File: src/rtl/axi_write_slave_pkg.sv
`default_nettype none
// ============================================================================
// Module      : axi_write_slave_pkg
// Description : Shared constants for the AXI write slave: FSM state codes,
//               BRESP codes, AXI burst codes and a burst-legality helper.
// Revision    : 1.0 - initial release
// ============================================================================
package axi_write_slave_pkg;

  // FSM state encoding
  typedef logic [1:0] state_t;
  localparam state_t C_ST_IDLE = 2'd0;
  localparam state_t C_ST_DATA = 2'd1;
  localparam state_t C_ST_RESP = 2'd2;

  // Write response codes
  localparam logic [1:0] C_RESP_OKAY   = 2'b00;
  localparam logic [1:0] C_RESP_SLVERR = 2'b10;

  // AXI burst type codes (2'b11 is reserved)
  localparam logic [1:0] C_BURST_FIXED = 2'b00;
  localparam logic [1:0] C_BURST_INCR  = 2'b01;
  localparam logic [1:0] C_BURST_WRAP  = 2'b10;

  // Only FIXED and INCR bursts reach the local memory; WRAP and the
  // reserved code are drained and answered with SLVERR.
  function automatic logic burst_writes(input logic [1:0] burst);
    return (burst == C_BURST_FIXED) || (burst == C_BURST_INCR);
  endfunction

endpackage : axi_write_slave_pkg
`default_nettype wire

File: src/rtl/axi_write_slave_skid.sv
`default_nettype none
// ============================================================================
// Module      : axi_write_slave_skid
// Description : One-beat holding buffer for a W beat that arrives before its
//               write address. Loaded on a W handshake in IDLE, drained when
//               the matching AW is accepted.
// Revision    : 1.0 - initial release
// ============================================================================
module axi_write_slave_skid #(
  parameter int DATA_WIDTH = 32
) (
  input  logic                    CLK_I,
  input  logic                    RSTN_I,
  input  logic                    load,
  input  logic                    clear,
  input  logic [DATA_WIDTH-1:0]   wdata,
  input  logic [DATA_WIDTH/8-1:0] wstrb,
  input  logic                    wlast,
  output logic                    valid,
  output logic [DATA_WIDTH-1:0]   data,
  output logic [DATA_WIDTH/8-1:0] strb,
  output logic                    last
);

  logic                    r_valid;
  logic [DATA_WIDTH-1:0]   r_data;
  logic [DATA_WIDTH/8-1:0] r_strb;
  logic                    r_last;

  // Occupancy flag: load wins over clear (they are never requested together)
  always_ff @(posedge CLK_I or negedge RSTN_I) begin
    if (!RSTN_I) begin
      r_valid <= 1'b0;
    end else if (load) begin
      r_valid <= 1'b1;
    end else if (clear) begin
      r_valid <= 1'b0;
    end
  end

  // Beat payload capture
  always_ff @(posedge CLK_I or negedge RSTN_I) begin
    if (!RSTN_I) begin
      r_data <= '0;
      r_strb <= '0;
      r_last <= 1'b0;
    end else if (load) begin
      r_data <= wdata;
      r_strb <= wstrb;
      r_last <= wlast;
    end
  end

  assign valid = r_valid;
  assign data  = r_data;
  assign strb  = r_strb;
  assign last  = r_last;

endmodule : axi_write_slave_skid
`default_nettype wire

File: src/rtl/axi_write_slave.sv
`default_nettype none
// ============================================================================
// Module      : axi_write_slave
// Description : AXI4 write-channel slave that turns bursts into single-word
//               writes on a local memory port. Supports W data arriving one
//               beat ahead of AW through a one-beat skid buffer. FIXED and
//               INCR bursts write; WRAP/reserved bursts are drained with
//               SLVERR. A WLAST in the wrong place also yields SLVERR.
// Options     : AXI_WRITE_SLAVE_WSTRB_EN - forward WSTRB to WR_STRB_O and
//               suppress writes whose strobe is all zero. When undefined the
//               strobe output is all ones and every legal beat writes.
// Revision    : 1.0 - initial release
// ============================================================================
module axi_write_slave
  import axi_write_slave_pkg::*;
#(
  parameter int C_S_AXI_ID_WIDTH   = 1,
  parameter int C_S_AXI_DATA_WIDTH = 32,
  parameter int C_S_AXI_ADDR_WIDTH = 32
) (
  input  logic                            CLK_I,
  input  logic                            RSTN_I,
  // write address channel
  input  logic [C_S_AXI_ID_WIDTH-1:0]     S_AXI_AWID,
  input  logic [C_S_AXI_ADDR_WIDTH-1:0]   S_AXI_AWADDR,
  input  logic [7:0]                      S_AXI_AWLEN,
  input  logic [2:0]                      S_AXI_AWSIZE,
  input  logic [1:0]                      S_AXI_AWBURST,
  input  logic                            S_AXI_AWVALID,
  output logic                            S_AXI_AWREADY,
  // write data channel
  input  logic [C_S_AXI_DATA_WIDTH-1:0]   S_AXI_WDATA,
  input  logic [C_S_AXI_DATA_WIDTH/8-1:0] S_AXI_WSTRB,
  input  logic                            S_AXI_WLAST,
  input  logic                            S_AXI_WVALID,
  output logic                            S_AXI_WREADY,
  // write response channel
  output logic [C_S_AXI_ID_WIDTH-1:0]     S_AXI_BID,
  output logic [1:0]                      S_AXI_BRESP,
  output logic                            S_AXI_BVALID,
  input  logic                            S_AXI_BREADY,
  // local memory write port
  output logic                            WR_EN_O,
  output logic [C_S_AXI_ADDR_WIDTH-1:0]   WR_ADDR_O,
  output logic [C_S_AXI_DATA_WIDTH-1:0]   WR_DATA_O,
  output logic [C_S_AXI_DATA_WIDTH/8-1:0] WR_STRB_O
);

  localparam int C_STRB_WIDTH = C_S_AXI_DATA_WIDTH / 8;
  localparam logic [C_S_AXI_ADDR_WIDTH-1:0] C_ADDR_ONE =
    {{(C_S_AXI_ADDR_WIDTH-1){1'b0}}, 1'b1};

  // --------------------------------------------------------------------------
  // Registered state
  // --------------------------------------------------------------------------
  state_t                        r_state;
  logic [C_S_AXI_ID_WIDTH-1:0]   r_awid;
  logic [C_S_AXI_ADDR_WIDTH-1:0] r_addr;    // address of the next beat
  logic [7:0]                    r_len;
  logic [2:0]                    r_size;
  logic [1:0]                    r_burst;
  logic [7:0]                    r_cnt;     // index of the next beat
  logic                          r_err;     // error seen on an earlier beat
  logic [1:0]                    r_bresp;

  logic                          r_wr_en;
  logic [C_S_AXI_ADDR_WIDTH-1:0] r_wr_addr;
  logic [C_S_AXI_DATA_WIDTH-1:0] r_wr_data;
  logic [C_STRB_WIDTH-1:0]       r_wr_strb;

  // --------------------------------------------------------------------------
  // Combinational signals
  // --------------------------------------------------------------------------
  logic                          w_in_idle;
  logic                          w_in_data;
  logic                          w_in_resp;
  logic                          w_awready;
  logic                          w_wready;
  logic                          w_aw_hs;
  logic                          w_w_hs;

  logic                          w_skid_valid;
  logic [C_S_AXI_DATA_WIDTH-1:0] w_skid_data;
  logic [C_STRB_WIDTH-1:0]       w_skid_strb;
  logic                          w_skid_last;
  logic                          w_skid_load;
  logic                          w_skid_clear;

  logic                          w_beat_vld;
  logic [C_S_AXI_DATA_WIDTH-1:0] w_b_data;
  logic [C_STRB_WIDTH-1:0]       w_b_strb;
  logic                          w_b_wlast;
  logic [C_S_AXI_ADDR_WIDTH-1:0] w_b_addr;
  logic [7:0]                    w_b_len;
  logic [2:0]                    w_b_size;
  logic [1:0]                    w_b_burst;
  logic [7:0]                    w_b_idx;
  logic                          w_err_acc;
  logic                          w_b_last_beat;
  logic                          w_b_err;
  logic                          w_err_total;
  logic                          w_b_write;
  logic [C_S_AXI_ADDR_WIDTH-1:0] w_next_addr;

  assign w_in_idle = (r_state == C_ST_IDLE);
  assign w_in_data = (r_state == C_ST_DATA);
  assign w_in_resp = (r_state == C_ST_RESP);

  assign w_awready = w_in_idle;
  assign w_wready  = (w_in_idle & ~w_skid_valid) | w_in_data;

  assign w_aw_hs = S_AXI_AWVALID & w_awready;
  assign w_w_hs  = S_AXI_WVALID & w_wready;

  // A lone W in IDLE is parked; a W together with AW is beat 0 directly.
  assign w_skid_load  = w_in_idle & w_w_hs & ~w_aw_hs;
  assign w_skid_clear = w_aw_hs & w_skid_valid;

  // A beat is processed on every W handshake in DATA, or on AW acceptance
  // when beat 0 is either on the bus or waiting in the skid buffer.
  assign w_beat_vld = (w_aw_hs & (w_w_hs | w_skid_valid)) | (w_in_data & w_w_hs);

  // Select the beat payload and the burst context it belongs to
  always_comb begin
    w_b_data  = w_skid_valid ? w_skid_data : S_AXI_WDATA;
    w_b_strb  = w_skid_valid ? w_skid_strb : S_AXI_WSTRB;
    w_b_wlast = w_skid_valid ? w_skid_last : S_AXI_WLAST;
    if (w_in_idle) begin
      w_b_addr  = S_AXI_AWADDR;
      w_b_len   = S_AXI_AWLEN;
      w_b_size  = S_AXI_AWSIZE;
      w_b_burst = S_AXI_AWBURST;
      w_b_idx   = 8'd0;
      w_err_acc = 1'b0;
    end else begin
      w_b_addr  = r_addr;
      w_b_len   = r_len;
      w_b_size  = r_size;
      w_b_burst = r_burst;
      w_b_idx   = r_cnt;
      w_err_acc = r_err;
    end
  end

  assign w_b_last_beat = (w_b_idx == w_b_len);
  assign w_b_err       = (w_b_wlast != w_b_last_beat) | ~burst_writes(w_b_burst);
  assign w_err_total   = w_err_acc | w_b_err;
  assign w_next_addr   = (w_b_burst == C_BURST_INCR)
                       ? (w_b_addr + (C_ADDR_ONE << w_b_size))
                       : w_b_addr;

`ifdef AXI_WRITE_SLAVE_WSTRB_EN
  assign w_b_write = w_beat_vld & burst_writes(w_b_burst) & (|w_b_strb);
`else
  // Strobes are not forwarded in this build; fold them into a sink so the
  // buffered strobe bits are not left dangling.
  logic w_unused_strb;
  assign w_unused_strb = ^w_b_strb;
  assign w_b_write     = w_beat_vld & burst_writes(w_b_burst);
`endif

  // --------------------------------------------------------------------------
  // Skid buffer
  // --------------------------------------------------------------------------
  axi_write_slave_skid #(
    .DATA_WIDTH (C_S_AXI_DATA_WIDTH)
  ) u_skid (
    .CLK_I  (CLK_I),
    .RSTN_I (RSTN_I),
    .load   (w_skid_load),
    .clear  (w_skid_clear),
    .wdata  (S_AXI_WDATA),
    .wstrb  (S_AXI_WSTRB),
    .wlast  (S_AXI_WLAST),
    .valid  (w_skid_valid),
    .data   (w_skid_data),
    .strb   (w_skid_strb),
    .last   (w_skid_last)
  );

  // Burst FSM: address capture, beat counting, error tracking, response
  always_ff @(posedge CLK_I or negedge RSTN_I) begin
    if (!RSTN_I) begin
      r_state <= C_ST_IDLE;
      r_awid  <= '0;
      r_addr  <= '0;
      r_len   <= 8'd0;
      r_size  <= 3'd0;
      r_burst <= 2'd0;
      r_cnt   <= 8'd0;
      r_err   <= 1'b0;
      r_bresp <= C_RESP_OKAY;
    end else begin
      case (r_state)
        C_ST_IDLE, C_ST_DATA: begin
          if (w_aw_hs) begin
            r_awid  <= S_AXI_AWID;
            r_len   <= S_AXI_AWLEN;
            r_size  <= S_AXI_AWSIZE;
            r_burst <= S_AXI_AWBURST;
            if (!w_beat_vld) begin
              r_state <= C_ST_DATA;
              r_cnt   <= 8'd0;
              r_addr  <= S_AXI_AWADDR;
              r_err   <= 1'b0;
            end
          end
          if (w_beat_vld) begin
            if (w_b_last_beat) begin
              r_state <= C_ST_RESP;
              r_cnt   <= 8'd0;
              r_err   <= 1'b0;
              r_bresp <= w_err_total ? C_RESP_SLVERR : C_RESP_OKAY;
            end else begin
              r_state <= C_ST_DATA;
              r_cnt   <= w_b_idx + 8'd1;
              r_addr  <= w_next_addr;
              r_err   <= w_err_total;
            end
          end
        end
        C_ST_RESP: begin
          if (S_AXI_BREADY) begin
            r_state <= C_ST_IDLE;
          end
        end
        default: r_state <= C_ST_IDLE;
      endcase
    end
  end

  // Local memory write port: one registered pulse per writing beat
  always_ff @(posedge CLK_I or negedge RSTN_I) begin
    if (!RSTN_I) begin
      r_wr_en   <= 1'b0;
      r_wr_addr <= '0;
      r_wr_data <= '0;
      r_wr_strb <= '0;
    end else begin
      r_wr_en <= w_b_write;
      if (w_b_write) begin
        r_wr_addr <= w_b_addr;
        r_wr_data <= w_b_data;
`ifdef AXI_WRITE_SLAVE_WSTRB_EN
        r_wr_strb <= w_b_strb;
`else
        r_wr_strb <= '1;
`endif
      end
    end
  end

  assign S_AXI_AWREADY = w_awready;
  assign S_AXI_WREADY  = w_wready;
  assign S_AXI_BVALID  = w_in_resp;
  assign S_AXI_BID     = r_awid;
  assign S_AXI_BRESP   = r_bresp;

  assign WR_EN_O   = r_wr_en;
  assign WR_ADDR_O = r_wr_addr;
  assign WR_DATA_O = r_wr_data;
  assign WR_STRB_O = r_wr_strb;

endmodule : axi_write_slave
`default_nettype wire
File: config.mk
export PLATFORM = asap7
export DESIGN_NAME = axi_write_slave
export DESIGN_NICKNAME = d
export VERILOG_FILES = /design/src/rtl/axi_write_slave_pkg.sv /design/src/rtl/axi_write_slave_skid.sv /design/src/rtl/axi_write_slave.sv
export SDC_FILE = /design/constraint.sdc
export NUM_CORES = 1
export LEC_CHECK = 0
export BUFFER_PORTS_ARGS = -buffer_cell BUFx2_ASAP7_75t_R
export CORE_MARGIN = 2
export CORE_UTILIZATION = 59
export CORNER = BC
export DETAILED_ROUTE_END_ITERATION = 16
export PLACE_DENSITY = 0.83
export SLEW_MARGIN = 20
export SYNTH_ARGS = -nofsm -noshare
export SYNTH_HDL_FRONTEND = slang
export SYNTH_HIERARCHICAL = 1
export SYNTH_MINIMUM_KEEP_SIZE = 0
export SYNTH_SLANG_ARGS = --single-unit
File: constraint.sdc
# times in ps, capacitances in fF
create_clock -name CLK_I -period 590 [get_ports CLK_I]
set_clock_uncertainty 10 [all_clocks]
set_input_delay 29.5 -clock CLK_I [delete_from_list [all_inputs] [get_ports CLK_I]]
set_output_delay 29.5 -clock CLK_I [all_outputs]
set_load 2 [all_outputs]
* After elaboration in Yosys (flattened, before gate mapping) *
Cells that the tools add are included.

operators by class
  mux-type cells = 27
  bitwise operators = 17
  add/sub/neg operators = 2
  reduce and logical (&&, ||, !) cells = 10
  shifts and indexed selects = 1
  eq/ne operators = 7

operators with widths
  kind                                                                number
  32-bit 2-to-1 mux                                                   7
  8-bit 2-to-1 mux                                                    5
  32-bit adder                                                        1
  1-bit by 3-bit left shift with 32-bit output, first input constant  1
  2-bit 2-to-1 mux                                                    6
  1-bit AND                                                           9
  8-bit by 1-bit adder with 8-bit output, second input constant       1
  8-bit == test                                                       1
  1-bit 2-to-1 mux                                                    7
  2-bit AND reduction                                                 3
  1-bit OR                                                            5
  2-bit by 1-bit == test with 1-bit output, second input constant     2
  2-bit zero test                                                     2
  2-bit case mux with 2 select lines                                  1
  2-bit nonzero test                                                  2
  3-bit 2-to-1 mux                                                    1
  3-bit != test, second input constant                                1
  1-bit NOT                                                           3
  3-bit AND reduction                                                 1
  2-bit == test, second input constant                                1
  2-bit by 1-bit != test with 1-bit output, second input constant     1
  2-bit OR reduction                                                  1
  1-bit logical OR                                                    1
  1-bit != test                                                       1

word-level totals
  output and inout bits = 75
  input port bits = 88
  bits in registers = 159
  logic and storage cells = 80

* Depth between registers and ports, before layout *
  depth after elaboration = 11
  gate-level depth with buffers = 20
  mapped depth without buffers = 15

* Cells and area by module *
Netlist, hierarchy kept.

modules (own cells, without submodules)
  module                area an instance (sq um)  times used  cells an instance  sequential area each (sq um)
  axi_write_slave       127.240                   1           974                47.006
  axi_write_slave_skid  24.115                    1           161                14.405

* Worst setup path after synthesis *
No wires, ideal clock.

  path kind = reg-to-reg
  start point = reg r_state[1]
  end point = reg r_addr[20]
  buffers on the path = 5
  slack = 136.9 ps
  stages on the path, launching flop included = 20
  data required time = 565.1 ps
  clock period less this slack = 453.1 ps
  arrival = 428.2 ps
  setup time = 14.9 ps
  path through = DFFASRHQNx1 > NAND2x2 > INVx4 > BUFx4f > BUFx3 > BUFx2 > BUFx2 > AND3x1 > OAI21x1 > FAx1 > INVx1 > OR3x1 > AOI211x1 > AO211x2 > AND4x1 > AO21x2 > BUFx6f > AND3x1 > XOR2x1 > OA222x2

between the ends
  word-level cells in the longest chain between the ends = 11
  elaborated cells between the ends (all ways) = 25
  classes of those cells = add/sub: 1; eq/ne: 3; shift: 1; mux: 10; bitwise: 8; reduce/logical: 2

ends and longest elaborated chain
  item                                                   line                    RTL
  start: declaration                                     axi_write_slave.sv:56   state_t r_state;
  start signal: assignment                               axi_write_slave.sv:184  r_state <= C_ST_IDLE;
  start signal: assignment                               axi_write_slave.sv:202  r_state <= C_ST_DATA;
  start signal: assignment                               axi_write_slave.sv:210  r_state <= C_ST_RESP;
  2-bit zero test *                                      axi_write_slave.sv:105  assign w_in_idle = (r_state == C_ST_IDLE);
  via S_AXI_AWREADY                                      axi_write_slave.sv:30   output logic S_AXI_AWREADY,
  branches (longest 10 deep; another with 32-bit adder)  n/a
  end signal: assignment                                 axi_write_slave.sv:217  r_addr <= w_next_addr;
  end: declaration                                       axi_write_slave.sv:58   logic [C_S_AXI_ADDR_WIDTH-1:0] r_addr;

Mark *: on every way through the listed nets, which the timed path passes.
A chain may end at the register's enable or synchronous reset.

* Final worst setup path *
  start point = reg r_state[1]
  end point = reg r_addr[14]

between the ends
  word-level cells in the longest chain between the ends = 11
  elaborated cells between the ends (all ways) = 25
  classes of those cells = add/sub: 1; eq/ne: 3; shift: 1; mux: 10; bitwise: 8; reduce/logical: 2

ends and longest elaborated chain
  item
  branches (longest 11 deep; another with 32-bit adder)

Several ways; the timed one is not identified.

==> results.yml <==
run_status:
  outcome: "finished with violations"
  violations: "hold timing"
power_and_ir_drop:
  clock_power_share_pct: 13.6
  p_comb_share_pct: 57.7
  ir_worst_vdd_v: 0.00566
  p_int_w: 0.00167
  leakagePower_nw: 94.2
  switching_share_pct: 41.6
  p_sw_w: 0.00119
  power_w: 0.00287
  seq_power_share_pct: 28.7
  power_density_mw_per_mm2: 15500
finish:
  final_cell_mix: "BUFx2 (338), INVx1 (186), DFFASRHQNx1 (158), TIEHIx1 (158), NAND2x1 (79)"
  final_common_cell: "BUFx2"
  area.growth.synth_to_final_pct: 24.1
  drive_gt1_share_pct: 42.0
  antenna_cells: 0
  fillers: 1171
  nets: 1658
  multiInputGateArea_um2: 73.7
  seq_area_um2: 59.9
detailed_routing:
  first_iter_violations: 304
  viasPerCell: 7.14
  num_vias: 12100
  ant_nets: 0
  drt_pre_antenna_iters: 4
  drc: 0
  post_drt_wl_per_cell_um: 2.11
  wl_mm: 3.58
sta:
  fmax_ghz: 2.16
  drv_slew: 0
  worst_pin_slew_ps: 248
  whs_ps: -2.78
  fin_crit_sh_pct: 78.6
  setup_viol: 0
  final_hold_viol_count: 4
  timing.final.crit_period_ps: 464
  rsz0062_at_grt: "no"
  slew_headroom_pct: 22.6
  setup_tns_ps: 0
critical_path:
  crit_fanout: 41
  r2r-end: "r_addr[14]"
  cp-start-kind: "register"
  critPathSlowestCell: "DFFASRHQNx1"
  critical_path_arrival_ps: 504
  r2r-start: "r_state[1]"
  crit_path_end_kind: "register"
  ff2ff_setup_slack_ps: 126
  critical_path.max_stage_delay_ps: 50
  setup.worst_path.class: "reg2reg"
  worstRegToRegCells: 15
  path_common_cell: "OR3x1"
  cp.required_ps: 631
  worstPathCellList: "BUFx3, NAND3x1, NAND2x2, OR3x1, FAx1, INVx1, OR3x1, AOI211x1, AO211x2, AND4x1, AO21x2, OA211x2, XOR2x2, OA222x2, BUFx2"
global_route:
  grt-busiest-layer: "M2"
  grt_pass1_wl_mm: 5.59
  gr-usage-all-layers_pct: 10.8
  gr-usage-m2_pct: 24.7
  overflow: 0
  grt_pass1_vias: 10900
  grtUsagem3_pct: 22.6
  use_m4_pct: 2.54
  grt_start_max_net_pins: 116
synthesis:
  postSynthAreaPerCell_um2: 0.133
  synth_cells: 1119
  syn_area_um2: 149
  yosys_warnings: 33
floorplan:
  die_x_um: 19.9
  pin_count: 163
  core.rowCount: 58
  chipHeight_um: 19.9
  dieArea_um2: 396
  core-area_um2: 248
  initial_utilization_pct: 60.1
placement:
  place_hpwl_mm: 2.31
  gp_congestion: 0.550
  numPortBuffers: 157
hold_path:
  hp-class: "in2async"
clock_tree:
  root_buffer: "BUFx4"
  clk_pin_slew_worst_paths_ps: 16
  cts.sinks: 158
  cts_tree: "done"
  cts_htree_levels: 4
  clock_latency_ps: 65
  cts_resized: 0
  clockBufferDepth: 2
  cts_made_buffers: 17
  post-cts-setup-buffers: 0
flow_run:
  cap_viol_max_count: 0
## how the worst max path moves through the flow
stage / start / endpoint / slack, ps / cells after the start
6_report: r_state[1] / r_addr[14] / 126 / 15
4_1_cts: r_state[1] / r_addr[14] / 138 / 15
3_5_place_dp: r_state[1] / r_addr[10] / 152 / 14
3_3_place_gp: r_state[0] / r_addr[14] / 157 / 14
2_1_floorplan: r_state[1] / r_addr[20] / 137 / 19
5_1_grt: r_state[0] / r_addr[14] / 117 / 15
## flip-flops by register name (all words and copies together) (netlist names), 2 cells and up
signal and cells:
r_state 2, r_size 3, WR_ADDR_O 32, r_len 8, WR_DATA_O 32, r_cnt 8
r_addr 32, u_skid/data 32, r_burst 2
## metal layers
layer  part of all wire, %  vias up  wire [um]
M7                       0        -          0
M6                       0        0          0
M5                     3.6        0        130
M4                      13      112        452
M3                      50      990       1800
M2                      33     6549       1190
M1                       -     4467          -
## stage by stage
stage | std cells | hold WS (ps) | worst slack, ps | cell area [um^2] | util [%]
floorplan | 1275 | 2.60 | 137 | 156 | -
global placement | 1484 | 28.1 | 157 | 164 | 66.3
detailed placement | 1484 | 28.6 | 152 | 164 | 66.3
CTS | 1694 | 0.376 | 138 | 185 | 74.5
global route | 1698 | 0.0649 | 117 | 185 | 74.6
finish | 1698 | -2.78 | 126 | 185 | 74.6
## power groups by stage
| stage | Combinational [W] | Clock, W | Sequential, W |
|---|---|---|---|
| CTS | 0.00164 | 0.000390 | 0.000822 |
| finish | 0.00166 | 0.000390 | 0.000823 |
| global route | 0.00173 | 0.000403 | 0.000833 |
| detailed placement | 0.00158 | 0 | 0.000831 |
| global placement | 0.00157 | 0 | 0.000828 |
| floorplan | 0.00139 | 0 | 0.000814 |
## critical path: cells and delay by family (launching register included)
kind / cells / cell delay, ps
simple gates: 5 / 136
compound gates: 5 / 122
buf+inv: 3 / 66
flops: 1 / 50
fa+ha+maj: 1 / 26
xor+xnor: 1 / 24
## area by class of cell
cell class | count | share of cell area (%)
Tie cell | 159 | 3.76
Multi-Input combinational cell | 697 | 39.8
Tap cell | 116 | 1.83
Timing Repair Buffer | 345 | 13.7
Clock inverter | 15 | 2.10
Sequential cell | 158 | 32.4
Clock buffer | 17 | 1.82
Inverter | 191 | 4.57
## timing repair
| action | 4_1_cts | 5_1_grt |
|---|---|---|
| hold buffers | 178 | 4 |
| endpoints found under the hold margin | 170 | 4 |
| endpoints found under the setup margin | 0 | 0 |
Note: power is estimated with default switching activity, not from simulation.
